File: config.mk
export PLATFORM = ihp-sg13g2
export DESIGN_NAME = wb_sdram_mport_flat
export DESIGN_NICKNAME = d
export VERILOG_FILES = /design/src/rtl/wb_sdram_pkg.sv /design/src/rtl/wb_sdram_mport_if.sv /design/src/rtl/wb_sdram_mport_fifo.sv /design/src/rtl/wb_sdram_mport_rr_arbiter.sv /design/src/rtl/wb_sdram_mport.sv /design/src/flat_wrapper.sv
export SDC_FILE = /design/constraint.sdc
export NUM_CORES = 1
export LEC_CHECK = 0
export ABC_AREA = 1
export BUFFER_PORTS_ARGS = -buffer_cell sg13g2_buf_2
export CORE_MARGIN = 18
export CORE_UTILIZATION = 52
export DETAILED_ROUTE_END_ITERATION = 16
export GPL_ROUTABILITY_DRIVEN = 1
export GPL_TIMING_DRIVEN = 1
export PLACE_DENSITY = 0.89
export SYNTH_ARGS = -nofsm -noshare
export SYNTH_HDL_FRONTEND = slang
export SYNTH_SLANG_ARGS = --single-unit
File: constraint.sdc
create_clock -name clk -period 5.4 [get_ports clk]
set_input_delay 1.08 -clock clk [delete_from_list [all_inputs] [get_ports clk]]
set_output_delay 1.08 -clock clk [all_outputs]
set_load 0.01 [all_outputs]
File: src/rtl/wb_sdram_pkg.sv
// Shared types for the multi-port Wishbone front-end of the SDRAM controller.
package wb_sdram_pkg;

  localparam int PKG_NUM_PORTS  = 4;
  localparam int PKG_ADDR_BITS  = 23;
  localparam int PKG_DATA_BYTES = 2;
  localparam int PKG_MAX_RD     = 8;

  // Width of a port-ID tag; a single-port build still needs one bit.
  function automatic int portBits(input int n);
    return (n > 1) ? $clog2(n) : 1;
  endfunction

  localparam int PKG_PORT_BITS = portBits(PKG_NUM_PORTS);

  typedef logic [PKG_PORT_BITS-1:0] port_id_t;

  // One command word as handed to the SDRAM controller.
  typedef struct packed {
    logic [PKG_ADDR_BITS-1:0]    addr;
    logic                        we;
    logic [PKG_DATA_BYTES*8-1:0] dat;
    logic [PKG_DATA_BYTES-1:0]   sel;
  } sdram_cmd_t;

endpackage

File: src/rtl/wb_sdram_mport_if.sv
// Bundle of the per-port Wishbone slave signals, the command stream and the
// read-response stream of the SDRAM front-end.
interface wb_sdram_mport_if #(
  parameter int NUM_PORTS  = 4,
  parameter int ADDR_BITS  = 23,
  parameter int DATA_BYTES = 2
);
  logic [NUM_PORTS*ADDR_BITS-1:0]    s_wb_addr;
  logic [NUM_PORTS*DATA_BYTES*8-1:0] s_wb_dat_m2s;
  logic [NUM_PORTS*DATA_BYTES-1:0]   s_wb_sel;
  logic [NUM_PORTS-1:0]              s_wb_we;
  logic [NUM_PORTS-1:0]              s_wb_stb;
  logic [NUM_PORTS-1:0]              s_wb_stall;
  logic [NUM_PORTS-1:0]              s_wb_ack;
  logic [DATA_BYTES*8-1:0]           s_wb_dat_s2m;
  logic                              cmd_o_valid;
  logic                              cmd_o_ready;
  logic [ADDR_BITS-1:0]              cmd_o_addr;
  logic                              cmd_o_we;
  logic [DATA_BYTES*8-1:0]           cmd_o_dat;
  logic [DATA_BYTES-1:0]             cmd_o_sel;
  logic                              rsp_i_valid;
  logic [DATA_BYTES*8-1:0]           rsp_i_dat;
  logic                              err;

  modport slave (
    input  s_wb_addr, s_wb_dat_m2s, s_wb_sel, s_wb_we, s_wb_stb,
    output s_wb_stall, s_wb_ack, s_wb_dat_s2m,
    output cmd_o_valid, cmd_o_addr, cmd_o_we, cmd_o_dat, cmd_o_sel,
    input  cmd_o_ready,
    input  rsp_i_valid, rsp_i_dat,
    output err
  );

  modport master (
    output s_wb_addr, s_wb_dat_m2s, s_wb_sel, s_wb_we, s_wb_stb,
    input  s_wb_stall, s_wb_ack, s_wb_dat_s2m,
    input  cmd_o_valid, cmd_o_addr, cmd_o_we, cmd_o_dat, cmd_o_sel,
    output cmd_o_ready,
    output rsp_i_valid, rsp_i_dat,
    input  err
  );
endinterface

File: src/rtl/wb_sdram_mport_fifo.sv
// Small AXI-stream style FIFO carrying only tuser. A pop frees its slot for a
// push in the same cycle, so a full FIFO still accepts while draining.
module axis_fifo #(
  parameter int DEPTH      = 8,
  parameter int USER_WIDTH = 2
) (
  input  logic                  clk,
  input  logic                  sresetn,
  input  logic                  s_axis_tvalid,
  output logic                  s_axis_tready,
  input  logic [USER_WIDTH-1:0] s_axis_tuser,
  output logic                  m_axis_tvalid,
  input  logic                  m_axis_tready,
  output logic [USER_WIDTH-1:0] m_axis_tuser
);

  localparam int PTR_BITS = (DEPTH > 1) ? $clog2(DEPTH) : 1;
  localparam int CNT_BITS = $clog2(DEPTH + 1);

  logic [USER_WIDTH-1:0] r_mem [DEPTH];
  logic [PTR_BITS-1:0]   r_wrPtr;
  logic [PTR_BITS-1:0]   r_rdPtr;
  logic [CNT_BITS-1:0]   r_count;
  logic                  w_push;
  logic                  w_pop;

  assign m_axis_tvalid = (r_count != '0);
  assign w_pop         = m_axis_tvalid && m_axis_tready;
  assign s_axis_tready = (r_count != CNT_BITS'(DEPTH)) || w_pop;
  assign w_push        = s_axis_tvalid && s_axis_tready;
  assign m_axis_tuser  = r_mem[r_rdPtr];

  // Storage needs no reset; only the pointers decide what is valid.
  always_ff @(posedge clk) begin
    if (w_push) r_mem[r_wrPtr] <= s_axis_tuser;
  end

  // Pointer and occupancy bookkeeping; push+pop together leaves count alone.
  always_ff @(posedge clk or negedge sresetn) begin
    if (!sresetn) begin
      r_wrPtr <= '0;
      r_rdPtr <= '0;
      r_count <= '0;
    end else begin
      if (w_push) r_wrPtr <= (int'(r_wrPtr) == DEPTH - 1) ? '0 : r_wrPtr + PTR_BITS'(1);
      if (w_pop)  r_rdPtr <= (int'(r_rdPtr) == DEPTH - 1) ? '0 : r_rdPtr + PTR_BITS'(1);
      case ({w_push, w_pop})
        2'b10:   r_count <= r_count + CNT_BITS'(1);
        2'b01:   r_count <= r_count - CNT_BITS'(1);
        default: r_count <= r_count;
      endcase
    end
  end

endmodule

File: src/rtl/wb_sdram_mport_rr_arbiter.sv
// Round-robin arbiter: first requester at or above the pointer wins, and the
// pointer moves just past the winner only when the grant is consumed.
module rr_arbiter #(
  parameter int N        = 4,
  parameter int IDX_BITS = 2
) (
  input  logic                clk,
  input  logic                sresetn,
  input  logic [N-1:0]        i_req,
  input  logic                i_advance,
  output logic [N-1:0]        o_grant,
  output logic [IDX_BITS-1:0] o_grantIdx,
  output logic                o_anyReq
);

  logic [IDX_BITS-1:0] r_rrPtr;
  int                  w_scan;

  // Scan the request vector starting at the pointer, wrapping once.
  always_comb begin
    o_grant    = '0;
    o_grantIdx = '0;
    o_anyReq   = 1'b0;
    w_scan     = 0;
    for (int i = 0; i < N; i++) begin
      w_scan = int'(r_rrPtr) + i;
      if (w_scan >= N) w_scan = w_scan - N;
      if (!o_anyReq && i_req[w_scan]) begin
        o_anyReq        = 1'b1;
        o_grantIdx      = IDX_BITS'(w_scan);
        o_grant[w_scan] = 1'b1;
      end
    end
  end

  // Advance the pointer past the port that was just served.
  always_ff @(posedge clk or negedge sresetn) begin
    if (!sresetn)
      r_rrPtr <= '0;
    else if (i_advance)
      r_rrPtr <= (int'(o_grantIdx) == N - 1) ? '0 : o_grantIdx + IDX_BITS'(1);
  end

endmodule

File: src/rtl/wb_sdram_mport.sv
// Multi-port pipelined Wishbone front-end: round-robin merges the ports onto
// one SDRAM command stream and steers in-order read data back via a tag FIFO.
module wb_sdram_mport
  import wb_sdram_pkg::*;
#(
  parameter int NUM_PORTS          = PKG_NUM_PORTS,
  parameter int ADDR_BITS          = PKG_ADDR_BITS,
  parameter int DATA_BYTES         = PKG_DATA_BYTES,
  parameter int MAX_RD_OUTSTANDING = PKG_MAX_RD
) (
  input logic              clk,
  input logic              sresetn,
  wb_sdram_mport_if.slave  bus
);

  localparam int PORT_BITS = portBits(NUM_PORTS);
  localparam int DW        = DATA_BYTES * 8;
  localparam int CNT_BITS  = $clog2(MAX_RD_OUTSTANDING + 1);

  logic [CNT_BITS-1:0]  r_rdCnt [NUM_PORTS];
  logic [NUM_PORTS-1:0] r_ack;
  logic [DW-1:0]        r_rdDat;
  logic                 r_err;

  logic [NUM_PORTS-1:0] w_req;
  logic [NUM_PORTS-1:0] w_grantOh;
  logic [PORT_BITS-1:0] w_grantIdx;
  logic                 w_anyReq;
  logic                 w_accept;
  logic                 w_tagReady;
  logic                 w_tagValid;
  logic [PORT_BITS-1:0] w_tagHead;
  logic                 w_pop;
  sdram_cmd_t           w_cmd;

  // A write waits for its own port's reads to drain; a read needs a tag slot.
  always_comb begin
    w_req = '0;
    for (int p = 0; p < NUM_PORTS; p++)
      w_req[p] = bus.s_wb_stb[p] &&
                 (bus.s_wb_we[p] ? (r_rdCnt[p] == '0) : w_tagReady);
  end

  rr_arbiter #(.N(NUM_PORTS), .IDX_BITS(PORT_BITS)) u_arb (
    .clk        (clk),
    .sresetn    (sresetn),
    .i_req      (w_req),
    .i_advance  (w_accept),
    .o_grant    (w_grantOh),
    .o_grantIdx (w_grantIdx),
    .o_anyReq   (w_anyReq)
  );

  // Steer the granted port's request fields onto the command stream.
  always_comb begin
    w_cmd      = '0;
    w_cmd.addr = bus.s_wb_addr[int'(w_grantIdx)*ADDR_BITS +: ADDR_BITS];
    w_cmd.we   = bus.s_wb_we[w_grantIdx];
    w_cmd.dat  = bus.s_wb_dat_m2s[int'(w_grantIdx)*DW +: DW];
    w_cmd.sel  = bus.s_wb_sel[int'(w_grantIdx)*DATA_BYTES +: DATA_BYTES];
  end

  assign w_accept         = w_anyReq && bus.cmd_o_ready;
  assign w_pop            = bus.rsp_i_valid && w_tagValid;

  assign bus.cmd_o_valid  = w_anyReq;
  assign bus.cmd_o_addr   = w_cmd.addr;
  assign bus.cmd_o_we     = w_cmd.we;
  assign bus.cmd_o_dat    = w_cmd.dat;
  assign bus.cmd_o_sel    = w_cmd.sel;
  assign bus.s_wb_stall   = ~(w_grantOh & {NUM_PORTS{w_accept}});
  assign bus.s_wb_ack     = r_ack;
  assign bus.s_wb_dat_s2m = r_rdDat;
  assign bus.err          = r_err;

  axis_fifo #(.DEPTH(MAX_RD_OUTSTANDING), .USER_WIDTH(PORT_BITS)) u_tagFifo (
    .clk           (clk),
    .sresetn       (sresetn),
    .s_axis_tvalid (w_accept && !w_cmd.we),
    .s_axis_tready (w_tagReady),
    .s_axis_tuser  (w_grantIdx),
    .m_axis_tvalid (w_tagValid),
    .m_axis_tready (bus.rsp_i_valid),
    .m_axis_tuser  (w_tagHead)
  );

  // Per-port count of reads in flight; issue and return may cancel out.
  always_ff @(posedge clk or negedge sresetn) begin
    if (!sresetn) begin
      for (int p = 0; p < NUM_PORTS; p++) r_rdCnt[p] <= '0;
    end else begin
      for (int p = 0; p < NUM_PORTS; p++) begin
        case ({w_accept && !w_cmd.we && (int'(w_grantIdx) == p),
               w_pop && (int'(w_tagHead) == p)})
          2'b10:   r_rdCnt[p] <= r_rdCnt[p] + CNT_BITS'(1);
          2'b01:   r_rdCnt[p] <= r_rdCnt[p] - CNT_BITS'(1);
          default: r_rdCnt[p] <= r_rdCnt[p];
        endcase
      end
    end
  end

  // One-cycle acks: write ack to the granted port, read ack to the head tag.
  always_ff @(posedge clk or negedge sresetn) begin
    if (!sresetn) begin
      r_ack   <= '0;
      r_rdDat <= '0;
    end else begin
      r_ack <= '0;
      if (w_accept && w_cmd.we) r_ack[w_grantIdx] <= 1'b1;
      if (w_pop) begin
        r_ack[w_tagHead] <= 1'b1;
        r_rdDat          <= bus.rsp_i_dat;
      end
    end
  end

  // A response with nothing outstanding is dropped and flagged until reset.
  always_ff @(posedge clk or negedge sresetn) begin
    if (!sresetn)
      r_err <= 1'b0;
    else if (bus.rsp_i_valid && !w_tagValid)
      r_err <= 1'b1;
  end

endmodule

File: src/flat_wrapper.sv
// flat-port wrapper written by rule: the top's interface ports become plain ports
module wb_sdram_mport_flat import wb_sdram_pkg::*;
#(
  parameter int NUM_PORTS          = PKG_NUM_PORTS,
  parameter int ADDR_BITS          = PKG_ADDR_BITS,
  parameter int DATA_BYTES         = PKG_DATA_BYTES,
  parameter int MAX_RD_OUTSTANDING = PKG_MAX_RD
)
  (clk, sresetn, bus_s_wb_addr, bus_s_wb_dat_m2s, bus_s_wb_sel, bus_s_wb_we, bus_s_wb_stb, bus_s_wb_stall, bus_s_wb_ack, bus_s_wb_dat_s2m, bus_cmd_o_valid, bus_cmd_o_addr, bus_cmd_o_we, bus_cmd_o_dat, bus_cmd_o_sel, bus_cmd_o_ready, bus_rsp_i_valid, bus_rsp_i_dat, bus_err);
  wb_sdram_mport_if #(.NUM_PORTS(NUM_PORTS), .ADDR_BITS(ADDR_BITS), .DATA_BYTES(DATA_BYTES)) bus_i ();
  input logic clk;
  input logic sresetn;
  input wire logic [$bits(bus_i.s_wb_addr)-1:0] bus_s_wb_addr;
  input wire logic [$bits(bus_i.s_wb_dat_m2s)-1:0] bus_s_wb_dat_m2s;
  input wire logic [$bits(bus_i.s_wb_sel)-1:0] bus_s_wb_sel;
  input wire logic [$bits(bus_i.s_wb_we)-1:0] bus_s_wb_we;
  input wire logic [$bits(bus_i.s_wb_stb)-1:0] bus_s_wb_stb;
  output wire logic [$bits(bus_i.s_wb_stall)-1:0] bus_s_wb_stall;
  output wire logic [$bits(bus_i.s_wb_ack)-1:0] bus_s_wb_ack;
  output wire logic [$bits(bus_i.s_wb_dat_s2m)-1:0] bus_s_wb_dat_s2m;
  output wire logic [$bits(bus_i.cmd_o_valid)-1:0] bus_cmd_o_valid;
  output wire logic [$bits(bus_i.cmd_o_addr)-1:0] bus_cmd_o_addr;
  output wire logic [$bits(bus_i.cmd_o_we)-1:0] bus_cmd_o_we;
  output wire logic [$bits(bus_i.cmd_o_dat)-1:0] bus_cmd_o_dat;
  output wire logic [$bits(bus_i.cmd_o_sel)-1:0] bus_cmd_o_sel;
  input wire logic [$bits(bus_i.cmd_o_ready)-1:0] bus_cmd_o_ready;
  input wire logic [$bits(bus_i.rsp_i_valid)-1:0] bus_rsp_i_valid;
  input wire logic [$bits(bus_i.rsp_i_dat)-1:0] bus_rsp_i_dat;
  output wire logic [$bits(bus_i.err)-1:0] bus_err;
  assign bus_i.s_wb_addr = bus_s_wb_addr;
  assign bus_i.s_wb_dat_m2s = bus_s_wb_dat_m2s;
  assign bus_i.s_wb_sel = bus_s_wb_sel;
  assign bus_i.s_wb_we = bus_s_wb_we;
  assign bus_i.s_wb_stb = bus_s_wb_stb;
  assign bus_s_wb_stall = bus_i.s_wb_stall;
  assign bus_s_wb_ack = bus_i.s_wb_ack;
  assign bus_s_wb_dat_s2m = bus_i.s_wb_dat_s2m;
  assign bus_cmd_o_valid = bus_i.cmd_o_valid;
  assign bus_cmd_o_addr = bus_i.cmd_o_addr;
  assign bus_cmd_o_we = bus_i.cmd_o_we;
  assign bus_cmd_o_dat = bus_i.cmd_o_dat;
  assign bus_cmd_o_sel = bus_i.cmd_o_sel;
  assign bus_i.cmd_o_ready = bus_cmd_o_ready;
  assign bus_i.rsp_i_valid = bus_rsp_i_valid;
  assign bus_i.rsp_i_dat = bus_rsp_i_dat;
  assign bus_err = bus_i.err;
  wb_sdram_mport #(.NUM_PORTS(NUM_PORTS), .ADDR_BITS(ADDR_BITS), .DATA_BYTES(DATA_BYTES), .MAX_RD_OUTSTANDING(MAX_RD_OUTSTANDING)) u_core (.clk(clk), .sresetn(sresetn), .bus(bus_i));
endmodule
==> out/qor.csv, run 1 <==
metric,value,unit
clock-root-buffer,buf_4,
synthCells,597,
grt_pass1_wl,38900,µm
synth_top_cells_by_count,"nand2_1, a22oi_1, dfrbpq_1",
antenna_found_initial,0,
well_tap_count,0,
clk_latency,330,ps
num_vias,5500,
synth.most_common_cell,nand2_1,
crit_fanout,8,
drc,0,
drtPass1Iterations,4,
synth-main-ff-cell,dfrbpq_1,
worstHoldStart,u_core.r_rdCnt[7],
insertedDiodeCount,0,
area_delta_synth_final,37.2,%
max_freq,0.229,GHz
status,"finished, violations left",
startpoint,bus_rsp_i_valid,
fin_crit_sh,80.8,%
finalSetupTns,0,ps
grt_pass1_vias,5431,
tightest_slew,311,ps
crit_type,in -> out,
layout-drive-gt1-share,33.8,%
fin_util,73.4,%
cts_buffers,17,
reg2reg_from,u_core.u_tagFifo.r_count[0],
path_clk_slew,30,ps
viasPerCell,6.02,
cts_tree,done,
drt-wirelength-per-cell,28.4,µm
cp_data_arrival_time,3280,ps
yosys_warnings,1,
period_needed,4360,ps
hold_viol,0,
drv_cap,0,
netlist_area,0.00801,mm²
overflow,0,
place_inst,882,
synth_top_cell_by_area,dfrbpq_1,
synth.avg_cell_area,13.4,µm²
finalMaxSlewViolations,0,
grt_max_degree,17,
crit_slowest_cell,nor2_1,
skew,5.41,ps
violations,max-fanout violations,
drt-initial-drc-count,587,
setup_viol,0,
postCtsSetupRepairBufs,0,
cp-start-kind,input pin,
ant_nets,0,
die_area,0.0256,mm²
die_h,160,µm
num_rows,32,
synth_top_area_share,39.8,%
hold_buffers,0,
ios,260,
h-tree-depth,4,
die_w,160,µm
drv_fanout,1,
start_util,53.5,%
stdcell_count,914,
path_common_cell,nand2_1,
dp_hpwl,22100,µm
wirelength,26000,µm
synth_area_leaders,"dfrbpq_1, nand2_1, a22oi_1",
synthDistinctLibCells,31,
fin_nets,1093,
yosysSeqAreaShare,39.8,%
grt_setup_unrepaired,false,
worstPathRequired,4320,ps
hp-class,reg -> reg,
slowest_delay,200,ps
grtUsageTotal,13.5,%
path_cells,buf_2 -> nor2_1 -> nand3_1 -> nand2_1 -> nand2_1 -> nand2_1 -> nand2_1 -> nand2_2 -> nand2_1 -> nor2_1 -> nand2_2 -> nand3_1 -> nand2_2 -> nor2_1 -> buf_2 -> buf_1 -> buf_1 -> buf_1 -> a22oi_1 -> nand2_1 -> buf_2,
routabilityCongestion,0.724,
end_kind,primary output,
cts.sinks,65,
synth_seq_cells,65,
postCtsResizedCells,0,
port_buffers,259,
core,0.0150,mm²
cts_buffer_depth,2,
slew_headroom,87.6,%
## per-stage QoR
step           instance area [µm²]  setup WS (ps)  hold slack [ps]
6_report                     11000           1040              283
5_1_grt                      11000            807              301
4_1_cts                      11000           1090              283
3_5_place_dp                 10500           1100              273
3_3_place_gp                 10500           1250              269
2_1_floorplan                 8120           1860              260
## cell usage in the layout, fill, tap and decap left out, types with 16 or more instances in the layout
cell      netlist  routed
xnor2_1        22      22
nor2_1         51      51
buf_1          24      38
buf_2           1     260
inv_1          51      66
mux2_1         16      16
dfrbpq_1       65      65
nand2_1       136     136
tiehi           1      16
a22oi_1        86      86
nand3_1        34      34
o21ai_1        30      30
buf_8           1      16
## sequential cells by signal, indices dropped and copies added, names as in the netlist
name / cells
u_core.u_tagFifo.r_count: 4
u_core.u_tagFifo.r_wrPtr: 3
u_core.r_rdCnt: 16
u_core.bus.s_wb_ack: 4
u_core.u_tagFifo.r_rdPtr: 3
u_core.bus.s_wb_dat_s2m: 16
u_core.bus.err: 1
u_core.u_arb.r_rrPtr: 2
u_core.u_tagFifo.r_mem: 16
## area by class of cell
class	count	area (µm²)
multi-input combinational	451	4300
sequential	65	3180
tie	16	116
timing repair buffer	298	2630
clock inverter	15	81.6
inverter	52	285
clock buffer	17	392
fill	690	3990
## worst max-delay path: cells and delay by family
| family | cells | cell delay, ps |
|---|---|---|
| simple gates | 14 | 1270 |
| buf+inv | 6 | 830 |
| compound gates | 1 | 110 |
## per-layer routing
layer	up-vias	track usage [%]	wire [µm]
Metal1	2691	-	-
Metal2	2493	32.7	11700
Metal3	316	22.1	12500
Metal4	0	0.479	1750
Metal5	-	0	0
## cell families after synthesis
kind of cell	synth area share (%)
AOI/OAI and AO/OA	17.2
buffers and inverters	6.50
xor gates and xnor gates	4.17
muxes	3.63
DFF	39.8
other	0.0906
and+or+nand+nor	28.7
## path summary, 6_finish.rpt
| kind | to | slack [ps] | cells after the start |
|---|---|---|---|
| max in group asynchronous | u_core.u_tagFifo.r_count[3] | 3700 | 4 |
| hold / removal | u_core.r_rdCnt[7] | 280 | 1 |
| min in group asynchronous | u_core.bus.s_wb_dat_s2m[4] | 940 | 1 |
| setup reg to reg | u_core.r_rdCnt[15] | 2960 | 17 |
| setup / recovery | bus_cmd_o_addr[8] | 1040 | 21 |
| hold reg to reg | u_core.r_rdCnt[7] | 280 | 1 |
Power of run 1 is left out: the tool's default activity adds up to more than one toggle a clock period on the data nets, which glitch-free logic cannot reach.
==> inputs of run 2 (changes only) <==
--- a/config.mk
+++ b/config.mk
@@ -8,11 +8,11 @@
 export ABC_AREA = 1
 export BUFFER_PORTS_ARGS = -buffer_cell sg13g2_buf_2
 export CORE_MARGIN = 18
-export CORE_UTILIZATION = 52
+export CORE_UTILIZATION = 43
 export DETAILED_ROUTE_END_ITERATION = 16
 export GPL_ROUTABILITY_DRIVEN = 1
 export GPL_TIMING_DRIVEN = 1
-export PLACE_DENSITY = 0.89
+export PLACE_DENSITY = 0.78
 export SYNTH_ARGS = -nofsm -noshare
 export SYNTH_HDL_FRONTEND = slang
 export SYNTH_SLANG_ARGS = --single-unit
==> constraint.sdc (replaced) <==
create_clock -name clk -period 4 [get_ports clk]
set_input_delay 0.8 -clock clk [delete_from_list [all_inputs] [get_ports clk]]
set_output_delay 0.8 -clock clk [all_outputs]
set_load 0.01 [all_outputs]
==> run 2 against run 1 <==
  * The run still ends with max-fanout violations unresolved
  * Design area increased by 0.33%
  * Worst hold slack got worse by 2.3 ps
  * Cell count increased by 0.55%
  * Global-route usage decreased by 2.8 points
  * Worst setup slack got worse by 510 ps
  * Register-to-register slack got worse by 1300 ps
  * Via count decreased by 9.3%
  * Wire length decreased by 8.4%
  * Flip-flop and latch count unchanged
  * Highest routed layer unchanged
==> out/qor.csv, run 2 (synthesized netlist as in run 1, its figures left out) <==
metric,value,unit,change
status,"finished, violations left",,
violations,max-fanout violations,,
area_delta_synth_final,37.7,%,
crit_fanout,7,,-1
slew_headroom,86.7,%,-0.87 points
die_area,0.0298,mm²,+16%
num_rows,35,,+9.4%
reg2reg_slack,1680,ps,-1280 ps
drtPass1Iterations,4,,unchanged
overflow,0,,unchanged
finalSetupTns,0,ps,unchanged
routabilityCongestion,0.716,,-1.2%
drv_cap,0,,unchanged
layout-drive-gt1-share,33.6,%,-0.18 points
final_common_cell,buf_2,,
cts.sinks,65,,unchanged
drv_fanout,1,,unchanged
antenna_found_initial,0,,unchanged
h-tree-depth,4,,unchanged
crit_type,in -> out,,
path_common_cell,nand2_1,,
wirelength,23800,µm,-8.4%
hp-class,reg -> reg,,
setup_slack,527,ps,-508 ps
path_cells,buf_2 -> nor2_1 -> nand3_1 -> nand2_1 -> nand2_1 -> nand2_1 -> nand2_1 -> nand2_2 -> nand2_1 -> nor2_1 -> nand2_2 -> nand3_1 -> nand2_2 -> nor2_1 -> buf_1 -> buf_1 -> a22oi_1 -> nand2_1 -> buf_2,,
grt_pass1_vias,5132,,-5.5%
grtUsageTotal,10.7,%,-2.8 points
period_needed,3470,ps,
dp_hpwl,20400,µm,-7.9%
die_h,172,µm,+7.7%
cpLargestDelayFamily,simple AND/OR/NAND/NOR gates,,
drt-initial-drc-count,245,,-58%
fin_nets,1098,,+0.46%
cts_tree,done,,
mostFrequentLayoutCells,"buf_2, nand2_1, a22oi_1, inv_1, dfrbpq_1",,
port_buffers,259,,unchanged
cp_num_buf_inv,4,,-2
setup_viol,0,,unchanged
drt-wirelength-per-cell,25.9,µm,-8.9%
insertedDiodeCount,0,,unchanged
drc,0,,unchanged
end_kind,primary output,,
die_w,172,µm,+7.7%
ant_nets,0,,unchanged
cts_buffer_depth,2,,unchanged
slowest_delay,210,ps,about the same
clk_latency,340,ps,about the same
worstPathRequired,3200,ps,-1120 ps
wl_metal4,867,µm,-50%
metal3WireLength,12600,µm,+0.40%
num_vias,4988,,-9.3%
grt_max_degree,17,,unchanged
postCtsResizedCells,0,,unchanged
grt_pass1_wl,35100,µm,-9.6%
well_tap_count,0,,unchanged
crit_slowest_cell,nor2_1,,
wl_metal2,10300,µm,-12%
dp_slack,571,ps,-529 ps
clock-root-buffer,buf_4,,
cts_buffers,17,,unchanged
cp-start-kind,input pin,,
fin_crit_sh,86.8,%,
skew,8.37,ps,+2.96 ps
hold_viol,0,,unchanged
cp_data_arrival_time,2670,ps,-610 ps
core,0.0180,mm²,+20%
grt_setup_unrepaired,false,,
max_freq,0.288,GHz,
start_util,44.6,%,-8.9 points
hold_buffers,0,,unchanged
ios,260,,unchanged
finalMaxSlewViolations,0,,unchanged
tightest_slew,333,ps,+21.9 ps
viasPerCell,5.43,,-9.8%
postCtsSetupRepairBufs,0,,unchanged
path_clk_slew,30,ps,about the same
## run 2: cell count changes in the layout (fill, tap and decap cells not counted), sizes merged
cell  previous run  this run
buf            315       320
## run 2: metrics by stage
| step | hold WS (ps) | instances | utilization [%] | cell area [µm²] |
|---|---|---|---|---|
| 2_1_floorplan | 260 | 612 | - | 8120 |
| 3_3_place_gp | 271 | 887 | 58.7 | 10600 |
| 3_5_place_dp | 273 | 887 | 58.7 | 10600 |
| 4_1_cts | 282 | 919 | 61.4 | 11000 |
| 5_1_grt | 293 | 919 | 61.4 | 11000 |
| 6_report | 281 | 919 | 61.4 | 11000 |
## run 2: final cells by class
type	count	area (µm²)
tie cells	16	116
flip-flops and latches	65	3180
clock buffers	17	392
fillers	978	6940
clock inverters	15	81.6
inverters	52	285
multi-input cells	451	4300
repair buffers	303	2670
## run 2: final timing paths
| kind | from | cells after the start | endpoint |
|---|---|---|---|
| max in group asynchronous | sresetn | 4 | u_core.u_tagFifo.r_count[3] |
| min | u_core.r_rdCnt[3] | 1 | u_core.r_rdCnt[3] |
| min in group asynchronous | sresetn | 2 | u_core.bus.s_wb_dat_s2m[4] |
| max reg2reg | u_core.u_tagFifo.r_count[0] | 21 | u_core.r_rdCnt[10] |
| max | bus_rsp_i_valid | 19 | bus_cmd_o_dat[11] |
| min reg2reg | u_core.r_rdCnt[3] | 1 | u_core.r_rdCnt[3] |
## run 2: routing by layer
metal,part of all wire (%),up-vias,global-route usage (%)
Metal5,0,-,0
Metal4,3.6,0,0.168
Metal3,53,106,20.0
Metal2,44,2183,23.0
Metal1,-,2699,-
## run 2: worst reg2reg max path: cells and delay by family (launching register included)
kind	cells	stage delay (ps)
AND/OR/NAND/NOR	20	1860
buffers and inverters	1	90
flip-flops	1	250
Power of run 2 is left out for the same reason.
